<file path="src/rtl/hazard_pkg.sv">
`default_nettype none
// ============================================================================
// Module      : hazard_pkg
// Description : Types and constants local to the hazard controller.
//               hazard_state_t : RUN / MULDIV / DROP sequencing state
//               c_perf_w       : width of the performance counters
// Revision    : 1.0 - initial release
// ============================================================================
package hazard_pkg;

    localparam int c_perf_w = 32;

    typedef enum logic [1:0] {
        RUN    = 2'd0,
        MULDIV = 2'd1,
        DROP   = 2'd2
    } hazard_state_t;

endpackage : hazard_pkg
`default_nettype wire

</file>
<file path="src/rtl/pipes_pkg.sv">
`default_nettype none
// ============================================================================
// Module      : pipes_pkg
// Description : Shared pipeline-register control types. Each struct carries
//               one enable per pipeline register, packed {fd,de,em,mw}, with
//               fd in the most significant bit.
//               regstall_en_t : 1 = the register holds its value
//               regflush_en_t : 1 = the register loads a bubble
// Revision    : 1.0 - initial release
// ============================================================================
package pipes_pkg;

    typedef struct packed {
        logic fd;
        logic de;
        logic em;
        logic mw;
    } regstall_en_t;

    typedef struct packed {
        logic fd;
        logic de;
        logic em;
        logic mw;
    } regflush_en_t;

endpackage : pipes_pkg
`default_nettype wire

</file>
<file path="src/rtl/hazard_ctrl_if.sv">
`default_nettype none
// ============================================================================
// Module      : hazard_ctrl_if
// Description : Bundle between the datapath and the hazard controller.
//   Events (datapath -> controller):
//     i_wait, d_wait, load_use, md_start, redirect, trap
//   Controls (controller -> datapath):
//     pc_stall, redirect_hold, stall{fd,de,em,mw}, flush{fd,de,em,mw},
//     md_busy, perf_stall_cyc[31:0], perf_flush_evt[31:0]
//   Modports: master = datapath side, slave = controller side.
// Revision    : 1.0 - initial release
// ============================================================================
interface hazard_ctrl_if;
    import pipes_pkg::*;
    import hazard_pkg::*;

    logic                i_wait;
    logic                d_wait;
    logic                load_use;
    logic                md_start;
    logic                redirect;
    logic                trap;

    logic                pc_stall;
    logic                redirect_hold;
    regstall_en_t        stall;
    regflush_en_t        flush;
    logic                md_busy;
    logic [c_perf_w-1:0] perf_stall_cyc;
    logic [c_perf_w-1:0] perf_flush_evt;

    modport master (
        output i_wait, d_wait, load_use, md_start, redirect, trap,
        input  pc_stall, redirect_hold, stall, flush, md_busy,
               perf_stall_cyc, perf_flush_evt
    );

    modport slave (
        input  i_wait, d_wait, load_use, md_start, redirect, trap,
        output pc_stall, redirect_hold, stall, flush, md_busy,
               perf_stall_cyc, perf_flush_evt
    );

endinterface : hazard_ctrl_if
`default_nettype wire

</file>
<file path="src/rtl/hazard_perf_cnt.sv">
`default_nettype none
// ============================================================================
// Module      : hazard_perf_cnt
// Description : Two free-running wrap-around hazard event counters.
//   clk            : clock, rising edge
//   reset          : synchronous, active-low
//   stall_inc      : count this cycle as a PC-stall cycle
//   evt_inc        : count one accepted redirect/trap event
//   perf_stall_cyc : stall-cycle count
//   perf_flush_evt : flush-event count
// Revision    : 1.0 - initial release
// ============================================================================
module hazard_perf_cnt
    import hazard_pkg::*;
(
    input  wire logic                clk,
    input  wire logic                reset,
    input  wire logic                stall_inc,
    input  wire logic                evt_inc,
    output logic [c_perf_w-1:0]      perf_stall_cyc,
    output logic [c_perf_w-1:0]      perf_flush_evt
);

    always_ff @(posedge clk) begin
        if (!reset) begin
            perf_stall_cyc <= '0;
            perf_flush_evt <= '0;
        end else begin
            perf_stall_cyc <= perf_stall_cyc + {{(c_perf_w-1){1'b0}}, stall_inc};
            perf_flush_evt <= perf_flush_evt + {{(c_perf_w-1){1'b0}}, evt_inc};
        end
    end

endmodule : hazard_perf_cnt
`default_nettype wire

</file>
<file path="src/rtl/hazard_ctrl.sv">
`default_nettype none
// ============================================================================
// Module      : hazard_ctrl
// Description : Central hazard controller for the 5-stage pipeline. Turns
//               datapath wait/dependency/redirect events into stall and
//               flush vectors for fd/de/em/mw plus the PC hold, sequencing
//               multi-cycle mul/div occupancy and wrong-path fetch discard.
//   clk   : clock, rising edge
//   reset : synchronous, active-low
//   hz    : hazard_ctrl_if.slave (events in, controls/perf counters out)
//   MULDIV_LAT : extra execute cycles a mul/div occupies (>= 1)
//   Optional macro HAZARD_PERF_EN instantiates the perf counters; without
//   it both perf outputs are tied to zero.
// Revision    : 1.0 - initial release
// ============================================================================
module hazard_ctrl
    import pipes_pkg::*;
    import hazard_pkg::*;
#(
    parameter int MULDIV_LAT = 64
)(
    input  wire logic     clk,
    input  wire logic     reset,
    hazard_ctrl_if.slave  hz
);

    localparam int                 c_cnt_w    = $clog2(MULDIV_LAT + 1);
    localparam logic [c_cnt_w-1:0] c_cnt_load = c_cnt_w'(MULDIV_LAT - 1);

    hazard_state_t       r_state;
    hazard_state_t       w_state_n;
    logic [c_cnt_w-1:0]  r_cnt;
    logic [c_cnt_w-1:0]  w_cnt_n;

    logic                w_pc_stall;
    logic                w_redirect_hold;
    regstall_en_t        w_stall;
    regflush_en_t        w_flush;
    logic                w_md_busy;
    logic                w_flush_evt;

    always_ff @(posedge clk) begin
        if (!reset) begin
            r_state <= RUN;
            r_cnt   <= '0;
        end else begin
            r_state <= w_state_n;
            r_cnt   <= w_cnt_n;
        end
    end

    always_comb begin
        w_pc_stall      = 1'b0;
        w_redirect_hold = 1'b0;
        w_stall         = '0;
        w_flush         = '0;
        w_md_busy       = 1'b0;
        w_flush_evt     = 1'b0;
        w_state_n       = r_state;
        w_cnt_n         = r_cnt;

        case (r_state)
            RUN: begin
                if (hz.d_wait) begin
                    w_pc_stall = 1'b1;
                    w_stall    = '{fd: 1'b1, de: 1'b1, em: 1'b1, mw: 1'b0};
                    w_flush.mw = 1'b1;
                end else if (hz.trap) begin
                    w_flush     = '{fd: 1'b1, de: 1'b1, em: 1'b1, mw: 1'b0};
                    w_flush_evt = 1'b1;
                    w_state_n   = hz.i_wait ? DROP : RUN;
                end else if (hz.md_start) begin
                    w_pc_stall = 1'b1;
                    w_stall.fd = 1'b1;
                    w_stall.de = 1'b1;
                    w_flush.em = 1'b1;
                    w_cnt_n    = c_cnt_load;
                    w_state_n  = MULDIV;
                end else if (hz.redirect) begin
                    w_flush.fd  = 1'b1;
                    w_flush.de  = 1'b1;
                    w_flush_evt = 1'b1;
                    // The wrong-path fetch is still in flight: park the
                    // target and wait for that fetch to come back.
                    if (hz.i_wait) begin
                        w_redirect_hold = 1'b1;
                        w_pc_stall      = 1'b1;
                        w_state_n       = DROP;
                    end
                end else if (hz.load_use) begin
                    w_pc_stall = 1'b1;
                    w_stall.fd = 1'b1;
                    w_flush.de = 1'b1;
                end else if (hz.i_wait) begin
                    w_pc_stall = 1'b1;
                    w_flush.fd = 1'b1;
                end
            end

            MULDIV: begin
                w_md_busy = 1'b1;
                if (r_cnt != '0) begin
                    w_cnt_n = r_cnt - c_cnt_w'(1);
                end
                // A pending data access freezes em/mw regardless of the
                // counter; the writeback trap is only taken once mem is free,
                // matching the RUN-state ordering.
                if (hz.d_wait) begin
                    w_pc_stall = 1'b1;
                    w_stall    = '{fd: 1'b1, de: 1'b1, em: 1'b1, mw: 1'b0};
                    w_flush.mw = 1'b1;
                end else if (hz.trap) begin
                    w_flush     = '{fd: 1'b1, de: 1'b1, em: 1'b1, mw: 1'b0};
                    w_md_busy   = 1'b0;
                    w_flush_evt = 1'b1;
                    w_state_n   = hz.i_wait ? DROP : RUN;
                end else if (r_cnt == '0) begin
                    // Result ready: de releases it into em this cycle.
                    w_state_n = RUN;
                end else begin
                    w_pc_stall = 1'b1;
                    w_stall.fd = 1'b1;
                    w_stall.de = 1'b1;
                    w_flush.em = 1'b1;
                end
            end

            DROP: begin
                w_pc_stall = 1'b1;
                w_flush.fd = 1'b1;
                if (hz.trap) begin
                    w_flush.de  = 1'b1;
                    w_flush.em  = 1'b1;
                    w_flush_evt = 1'b1;
                end else if (!hz.i_wait) begin
                    // Stale instruction returns now and is bubbled; PC takes
                    // the pending target.
                    w_pc_stall = 1'b0;
                    w_state_n  = RUN;
                end
            end

            default: begin
                w_state_n = RUN;
            end
        endcase

        // While in reset every register is bubbled and nothing is counted.
        if (!reset) begin
            w_pc_stall      = 1'b0;
            w_redirect_hold = 1'b0;
            w_stall         = '0;
            w_flush         = '1;
            w_md_busy       = 1'b0;
            w_flush_evt     = 1'b0;
        end
    end

    assign hz.pc_stall      = w_pc_stall;
    assign hz.redirect_hold = w_redirect_hold;
    assign hz.stall         = w_stall;
    assign hz.flush         = w_flush;
    assign hz.md_busy       = w_md_busy;

`ifdef HAZARD_PERF_EN
    hazard_perf_cnt u_perf (
        .clk            (clk),
        .reset          (reset),
        .stall_inc      (w_pc_stall),
        .evt_inc        (w_flush_evt),
        .perf_stall_cyc (hz.perf_stall_cyc),
        .perf_flush_evt (hz.perf_flush_evt)
    );
`else
    logic perf_unused;
    assign perf_unused       = &{1'b0, w_flush_evt};
    assign hz.perf_stall_cyc = '0;
    assign hz.perf_flush_evt = '0;
`endif

endmodule : hazard_ctrl
`default_nettype wire

</file>
<file path="src/flat_wrapper.sv">
// flat-port wrapper written by rule: the top's interface ports become plain ports
module hazard_ctrl_flat import pipes_pkg::*; import hazard_pkg::*;
#(
    parameter int MULDIV_LAT = 64
)
  (clk, reset, hz_i_wait, hz_d_wait, hz_load_use, hz_md_start, hz_redirect, hz_trap, hz_pc_stall, hz_redirect_hold, hz_stall, hz_flush, hz_md_busy, hz_perf_stall_cyc, hz_perf_flush_evt);
  hazard_ctrl_if hz_i ();
  input  wire logic clk;
  input  wire logic reset;
  input wire logic [$bits(hz_i.i_wait)-1:0] hz_i_wait;
  input wire logic [$bits(hz_i.d_wait)-1:0] hz_d_wait;
  input wire logic [$bits(hz_i.load_use)-1:0] hz_load_use;
  input wire logic [$bits(hz_i.md_start)-1:0] hz_md_start;
  input wire logic [$bits(hz_i.redirect)-1:0] hz_redirect;
  input wire logic [$bits(hz_i.trap)-1:0] hz_trap;
  output wire logic [$bits(hz_i.pc_stall)-1:0] hz_pc_stall;
  output wire logic [$bits(hz_i.redirect_hold)-1:0] hz_redirect_hold;
  output wire logic [$bits(hz_i.stall)-1:0] hz_stall;
  output wire logic [$bits(hz_i.flush)-1:0] hz_flush;
  output wire logic [$bits(hz_i.md_busy)-1:0] hz_md_busy;
  output wire logic [$bits(hz_i.perf_stall_cyc)-1:0] hz_perf_stall_cyc;
  output wire logic [$bits(hz_i.perf_flush_evt)-1:0] hz_perf_flush_evt;
  assign hz_i.i_wait = hz_i_wait;
  assign hz_i.d_wait = hz_d_wait;
  assign hz_i.load_use = hz_load_use;
  assign hz_i.md_start = hz_md_start;
  assign hz_i.redirect = hz_redirect;
  assign hz_i.trap = hz_trap;
  assign hz_pc_stall = hz_i.pc_stall;
  assign hz_redirect_hold = hz_i.redirect_hold;
  assign hz_stall = hz_i.stall;
  assign hz_flush = hz_i.flush;
  assign hz_md_busy = hz_i.md_busy;
  assign hz_perf_stall_cyc = hz_i.perf_stall_cyc;
  assign hz_perf_flush_evt = hz_i.perf_flush_evt;
  hazard_ctrl #(.MULDIV_LAT(MULDIV_LAT)) u_core (.clk(clk), .reset(reset), .hz(hz_i));
endmodule
</file>
<file path="config.mk">
export PLATFORM = asap7
export DESIGN_NAME = hazard_ctrl_flat
export DESIGN_NICKNAME = d
export VERILOG_FILES = /design/src/rtl/hazard_pkg.sv /design/src/rtl/pipes_pkg.sv /design/src/rtl/hazard_ctrl_if.sv /design/src/rtl/hazard_perf_cnt.sv /design/src/rtl/hazard_ctrl.sv /design/src/flat_wrapper.sv
export SDC_FILE = /design/constraint.sdc
export NUM_CORES = 1
export LEC_CHECK = 0
export BUFFER_PORTS_ARGS = -buffer_cell BUFx2_ASAP7_75t_R
export CAP_MARGIN = 10
export CORE_ASPECT_RATIO = 1.2
export CORE_MARGIN = 1.2
export CORE_UTILIZATION = 47
export CORNER = WC
export CTS_CLUSTER_DIAMETER = 10
export DETAILED_ROUTE_END_ITERATION = 10
export GPL_TIMING_DRIVEN = 0
export PLACE_DENSITY = 0.87
export SLEW_MARGIN = 25
export SYNTH_ARGS = -nofsm -noshare
export SYNTH_HDL_FRONTEND = slang
export SYNTH_SLANG_ARGS = --single-unit
</file>
<file path="constraint.sdc">
# times in ps, capacitances in fF
create_clock -name clk -period 595 [get_ports clk]
set_clock_uncertainty 15 [all_clocks]
set_input_delay 119 -clock clk [delete_from_list [all_inputs] [get_ports clk]]
set_output_delay 119 -clock clk [all_outputs]
set_load 5 [all_outputs]
</file>
==> summary.md, run 1 <==
| Metric | Value |
|---|---|
| Die Ht | 8.78 microns |
| Family with the most delay on the worst path | simple AND/OR/NAND/NOR gates |
| Crit path cell chain | AND5x2 -> AOI211x1 -> AND2x2 -> OA31x2 -> BUFx2 |
| R2R Setup Slk | 167 ps |
| Final setup viols | 0 |
| Vias per cell | 4.53 |
| CORE AREA | 32.5 sq um |
| Worst hold path depth | 2 |
| Wl on M2 | 104 microns |
| Ant. Diodes | 0 |
| Static leakage | 0.316 uW |
| Gr usage total | 5.93% |
| Initial cell density of the core | 48.9% |
| Peak supply drop | 1.75 mV |
| Hold Path Origin | u_core.r_cnt[6] |
| Max_cap viols | 0 |
| YS warnings | 1 |
| Status | finished clean |
| Vias in the first global route | 1190 |
| Crit end category | primary output |
| Simple-Gate Fraction of Synth Area | 23.4% |
| Final Max Slew Viols | 0 |
| Largest net degree at the start of global routing | 11 |
| Gpl congestion | 0.455 |
| Number of buffers created by CTS | 3 |
| Fmax | 1800 MHz |
| Register area share after synthesis | 16.5% |
| Largest family of logic cells by synthesized area | buffers and inverters |
| Mapped Cells | 165 |
| Initial DRC count | 6 |
| CP peak stage delay | 104 ps |
| I/O Pins | 83 |
| Clk sinks | 9 |
| Post-synthesis cell type count | 25 |
| Hold Fails Final Rpt | 0 |
| Wire length on M4 | 55 microns |
| CP Launch Type | register |
| Site row count | 23 |
| Die Wd | 7.71 microns |
| Post-layout util | 66.8% |
| Worst min-delay path class | register to register |
| WP buf/inv | 1 |
| Power per cell area | 2870 nW/um^2 |
| Slew margin rel. | 66.9% |
| Final period util | 93.4% |
| Setup CP Type | register to primary output |
| Hold endpoint | u_core.r_cnt[6] |
| DRT Wirelength | 336 microns |
| WL M3 | 152 microns |
| Grt ovf | 0 |
| Final nets | 261 |
| Syn Std Cell Area | 15.9 sq um |
| CTS tree | built |
| R2R Path End | u_core.r_cnt[3] |
| Share of post-route cells with drive strength above 1 | 48.4% |
| Via count | 1351 |
| Worst R2R Start | u_core.r_state[1] |
| Maximum clock path buffer count | 2 |
| Port buffer count | 17 |
| Drt wl/cell | 1.13 microns |
| Clk slew on worst S/H paths | 26 ps |
| #FFs+latches synth | 9 |
| Reg2Reg Depth | 7 |
| Max stage delay cell, worst path | DFFHQNx1 |
| Hold WS | 80.1 ps |
| RSZ-0062 raised after global routing | no |
| Post-synthesis adder-cell area fraction | 0% |
| CTS Hold Bufs | 0 |
| Worst-path fanout max | 6 |
| Worst EP arrival | 422 ps |
| Final ANT Viol Nets | 0 |
| CTS root buf | BUFx2 |
| Minimum clock period | 556 ps |
| Pre-Repair DR Iteration Count | 3 |
| Die area | 67.7 sq um |
| DP HPWL | 294 microns |
| TNS Setup | 0 ps |
| Stages on the worst setup path | 5 |
| Xor/xnor cell area share of the yosys netlist | 2.20% |
| Clock Latency Late Sink | 56 ps |
| First-pass GRT wire length | 518 microns |
| H-tree depth | 1 |
| Compound-Gate Fraction of Synth Area | 20.3% |
| Synthesized area per cell | 0.0965 sq um |
| P&R area growth vs syn | 36.5% |
| DRC viols | 0 |
| Worst-Margin Slew | 106 ps |
| WP data required | 461 ps |
worst max-delay path by stage:
stage | slack [ps] | start | to
6_report | 39 | u_core.r_cnt[1] | hz_pc_stall
4_1_cts | 12 | u_core.r_cnt[1] | hz_pc_stall
3_5_place_dp | 78 | u_core.r_cnt[2] | hz_pc_stall
2_1_floorplan | 120 | u_core.r_cnt[2] | hz_flush[1]
5_1_grt | 20 | u_core.r_cnt[0] | hz_pc_stall
3_3_place_gp | 78 | u_core.r_cnt[0] | hz_pc_stall
cells in the mapped netlist, drive strengths merged:
cell type	n	area, sq um
OA31	1	0.219
DFFHQN	9	2.62
AO21	7	0.612
BUF	72	5.34
AND5	4	0.642
TIELO	1	0.0437
NAND2	6	0.525
OR4	2	0.204
OR5	1	0.117
OR3	5	0.437
INV	14	0.612
AND2	7	0.612
OA21	11	1.12
OAI21	2	0.233
AND4	2	0.219
OA211	5	0.583
AND3	10	0.875
OR2	1	0.0875
AO221	2	0.292
AOI211	1	0.175
XNOR2	2	0.350
report_power, final:
group          leakage, uW  internal, uW  total [uW]  switching, uW
registers           0.0239          15.7        17.0           1.19
logic                0.288          13.7        35.8           21.8
clock network      0.00377          5.27        9.70           4.43
total                0.316          34.7        62.5           27.5
layout by cell type, fill, tap and decap left out, types with 3 or more instances in the layout:
master / netlist / final
AND3x1: 10 / 10
INVx1: 14 / 14
TIELOx1: 1 / 65
OR3x1: 5 / 5
DFFHQNx1: 9 / 9
NAND2x1: 6 / 6
OA211x2: 5 / 5
OA21x2: 11 / 11
AND5x1: 3 / 3
AND2x2: 7 / 7
BUFx2: 70 / 93
AO21x1: 7 / 7
tightest hold or removal path, cell delays in order (launching register included):
cell      delay (ps)
DFFHQNx1          80
OR4x1             27
INVx1             10
registers in the layout (all words and copies together) (netlist names):
register,cells
u_core.r_cnt,7
u_core.r_state,2
timing repair:
action | CTS | global route
endpoints found under the setup margin | 0 | 4
resized for setup | 0 | 0
setup buffers | 0 | 2
hold endpoints to repair | 0 | 0
layer usage:
metal	vias up	share of wire, %	GRT usage (%)
M1	590	-	-
M2	617	31	10.8
M3	103	45	11.6
M4	41	16	3.52
M5	0	6.5	3.21
M6	0	0	0
M7	-	0	0
layout make-up:
| cell class | instances | area [sq um] |
|---|---|---|
| Sequential cell | 9 | 2.62 |
| Inverter | 14 | 0.612 |
| Fill cell | 215 | 10.8 |
| Tap cell | 46 | 1.34 |
| Buffer | 72 | 5.34 |
| Timing Repair Buffer | 19 | 1.39 |
| Multi-Input combinational cell | 69 | 7.30 |
| Tie cell | 65 | 2.84 |
| Clock buffer | 4 | 0.292 |
through the flow:
stage	power (uW)	area, sq um	cells	setup slack (ps)
6_report	62.5	21.7	298	39.3
5_1_grt	65.0	21.7	298	19.9
4_1_cts	62.3	21.6	296	11.6
3_5_place_dp	52.7	21.3	292	78.4
3_3_place_gp	52.6	21.3	292	77.8
2_1_floorplan	48.9	18.7	229	120
cell families (layout without fill, tap and decap cells):
group,after synthesis,after routing
AOI/OAI and AO/OA,29,29
xor gates and xnor gates,2,2
buffers and inverters,86,109
DFF,9,9
other,1,65
and+or+nand+nor,38,38
Power figures use the tool's default switching activity.
==> run 2, diff against run 1 <==
--- a/config.mk
+++ b/config.mk
@@ -5,16 +5,16 @@
 export SDC_FILE = /design/constraint.sdc
 export NUM_CORES = 1
 export LEC_CHECK = 0
-export BUFFER_PORTS_ARGS = -buffer_cell BUFx2_ASAP7_75t_R
 export CAP_MARGIN = 10
 export CORE_ASPECT_RATIO = 1.2
 export CORE_MARGIN = 1.2
-export CORE_UTILIZATION = 47
+export CORE_UTILIZATION = 55
 export CORNER = WC
 export CTS_CLUSTER_DIAMETER = 10
 export DETAILED_ROUTE_END_ITERATION = 10
+export DONT_BUFFER_PORTS = 1
 export GPL_TIMING_DRIVEN = 0
-export PLACE_DENSITY = 0.87
+export PLACE_DENSITY = 0.73
 export SLEW_MARGIN = 25
 export SYNTH_ARGS = -nofsm -noshare
 export SYNTH_HDL_FRONTEND = slang
==> run 2 against run 1 <==
Sequential power hardly changed. Cell area fell by 6.9%. Count of clock-buffer cells in the layout did not move. Power is 3.5% lower. Register-to-register slack better by 14 ps. Worst setup slack lost 13 ps. First-iteration DRC count grew to 3.7 times the previous value. Non-clock buffer count is 19 lower. Sequential cell count unchanged. Via count rose by 0.96%. Hold slack gained 0.50 ps. Critical path type unchanged. Critical endpoint is now hz_flush[1]. Largest cell class unchanged.
==> summary.md, run 2 (same netlist as run 1, synthesis figures left out) <==
| Metric | Value |
|---|---|
| H-tree depth | 1 |
| Worst setup margin | 26.0 ps |
| Power per cell area | 2980 nW/um^2 |
| Slew margin rel. | 61.0% |
| Clk slew on worst S/H paths | 26 ps |
| Final Max Slew Viols | 0 |
| DP HPWL | 308 microns |
| Pre-Repair DR Iteration Count | 2 |
| CTS Hold Bufs | 0 |
| Static leakage | 0.292 uW |
| Post-CTS sizing | 0 |
| CP Launch Type | register |
| Initial DRC count | 22 |
| Site row count | 21 |
| Worst EP arrival | 435 ps |
| P&R area growth vs syn | 27.1% |
| Status | finished clean |
| Post-Place Worst Slack | 94.2 ps |
| I/O Pins | 83 |
| Most frequent cells in the layout | BUFx2, TIELOx1, INVx1 |
| Worst min-delay path class | register to register |
| Grt ovf | 0 |
| Crit end category | primary output |
| Max_cap viols | 0 |
| DRC viols | 0 |
| Hold Fails Final Rpt | 0 |
| Reg2Reg Depth | 5 |
| Ant. Diodes | 0 |
| Worst hold path depth | 2 |
| Finished Layout Cells | 275 |
| Largest net degree at the start of global routing | 11 |
| Final period util | 95.6% |
| Number of flip-flops in the largest register | 7 |
| FILL cells | 174 |
| Drt wl/cell | 1.30 microns |
| Gpl congestion | 0.460 |
| Setup Fix Bufs, Post-CTS | 0 |
| Biggest register | u_core.r_cnt |
| DRT Wirelength | 357 microns |
| Minimum clock period | 569 ps |
| Die area | 60.6 sq um |
| Final ANT Viol Nets | 0 |
| TNS Setup | 0 ps |
| Die Wd | 7.31 microns |
| Initial cell density of the core | 57.8% |
| Worst-Margin Slew | 125 ps |
| Maximum clock path buffer count | 2 |
| Share of post-route cells with drive strength above 1 | 44.2% |
| Commonest non-fill, non-tap cell in the layout | BUFx2 |
| CTS root buf | BUFx2 |
| Via count | 1364 |
| Fmax | 1760 MHz |
| Placed cells | 271 |
| Vias in the first global route | 1281 |
| Final setup viols | 0 |
| Clock Latency Late Sink | 57 ps |
| Regs by FF count | u_core.r_cnt (7), u_core.r_state (2) |
| WP data required | 461 ps |
| Die Ht | 8.29 microns |
| Worst-path fanout max | 7 |
| First-pass GRT wire length | 543 microns |
| Gr usage total | 7.09% |
| Final nets | 242 |
| Clk sinks | 9 |
| Vias per cell | 4.96 |
| Placed Area | 19.9 sq um |
| CORE AREA | 27.6 sq um |
| CTS tree | built |
| Setup CP Type | register to primary output |
| Number of buffers created by CTS | 3 |
| Peak supply drop | 1.60 mV |
| RSZ-0062 raised after global routing | no |
| Port buffer count | 0 |
| Final Instance Area | 20.2 sq um |
run 2: cell types whose count changed in the layout (fill, tap and decap cells not counted), sizes merged:
cell / change
BUF: -19
run 2: worst paths after layout:
kind,startpoint,end,slack (ps)
worst max-delay path,u_core.r_cnt[0],hz_flush[1],26
worst min-delay path,u_core.r_cnt[6],u_core.r_cnt[6],81
worst max register to register,u_core.r_cnt[0],u_core.r_state[1],182
worst min register to register,u_core.r_cnt[6],u_core.r_cnt[6],81
run 2: layer usage:
| layer | up-vias | wire [microns] | GRT usage (%) |
|---|---|---|---|
| M1 | 552 | - | - |
| M2 | 618 | 89 | 11.1 |
| M3 | 132 | 177 | 15.9 |
| M4 | 62 | 47 | 2.99 |
| M5 | 0 | 43 | 4.45 |
| M6 | 0 | 0 | 0 |
| M7 | - | 0 | 0 |
run 2: cell type report:
type	instances	area, sq um	area share, %
plain buffers	72	5.34	26.4
clock buffers	4	0.292	1.44
inverters	14	0.612	3.03
multi-input cells	69	7.30	36.1
flip-flops and latches	9	2.62	13.0
well taps	42	1.22	6.05
tie cells	65	2.84	14.0
run 2: report_power, final:
group / total (uW) / internal (uW) / leakage [uW] / switching (uW)
clock: 9.87 / 5.27 / 0.00377 / 4.60
sequential: 16.9 / 15.7 / 0.0239 / 1.18
combinational: 33.4 / 12.1 / 0.264 / 21.0
run 2: critical path, cell delays in order, from the launching register on:
cell      delay (ps)
DFFHQNx1         109
AND5x2            74
AOI211x1          73
AO21x1            50
AO221x1           71
run 2: through the flow:
step / power [uW] / util, % / hold slack, ps
4_1_cts: 60.0 / 73.4 / 78.7
3_3_place_gp: 50.0 / 72.4 / 78.4
3_5_place_dp: 50.3 / 72.4 / 80.1
6_report: 60.2 / 73.4 / 80.6
2_1_floorplan: 48.9 / - / 76.5
5_1_grt: 62.7 / 73.4 / 81.1
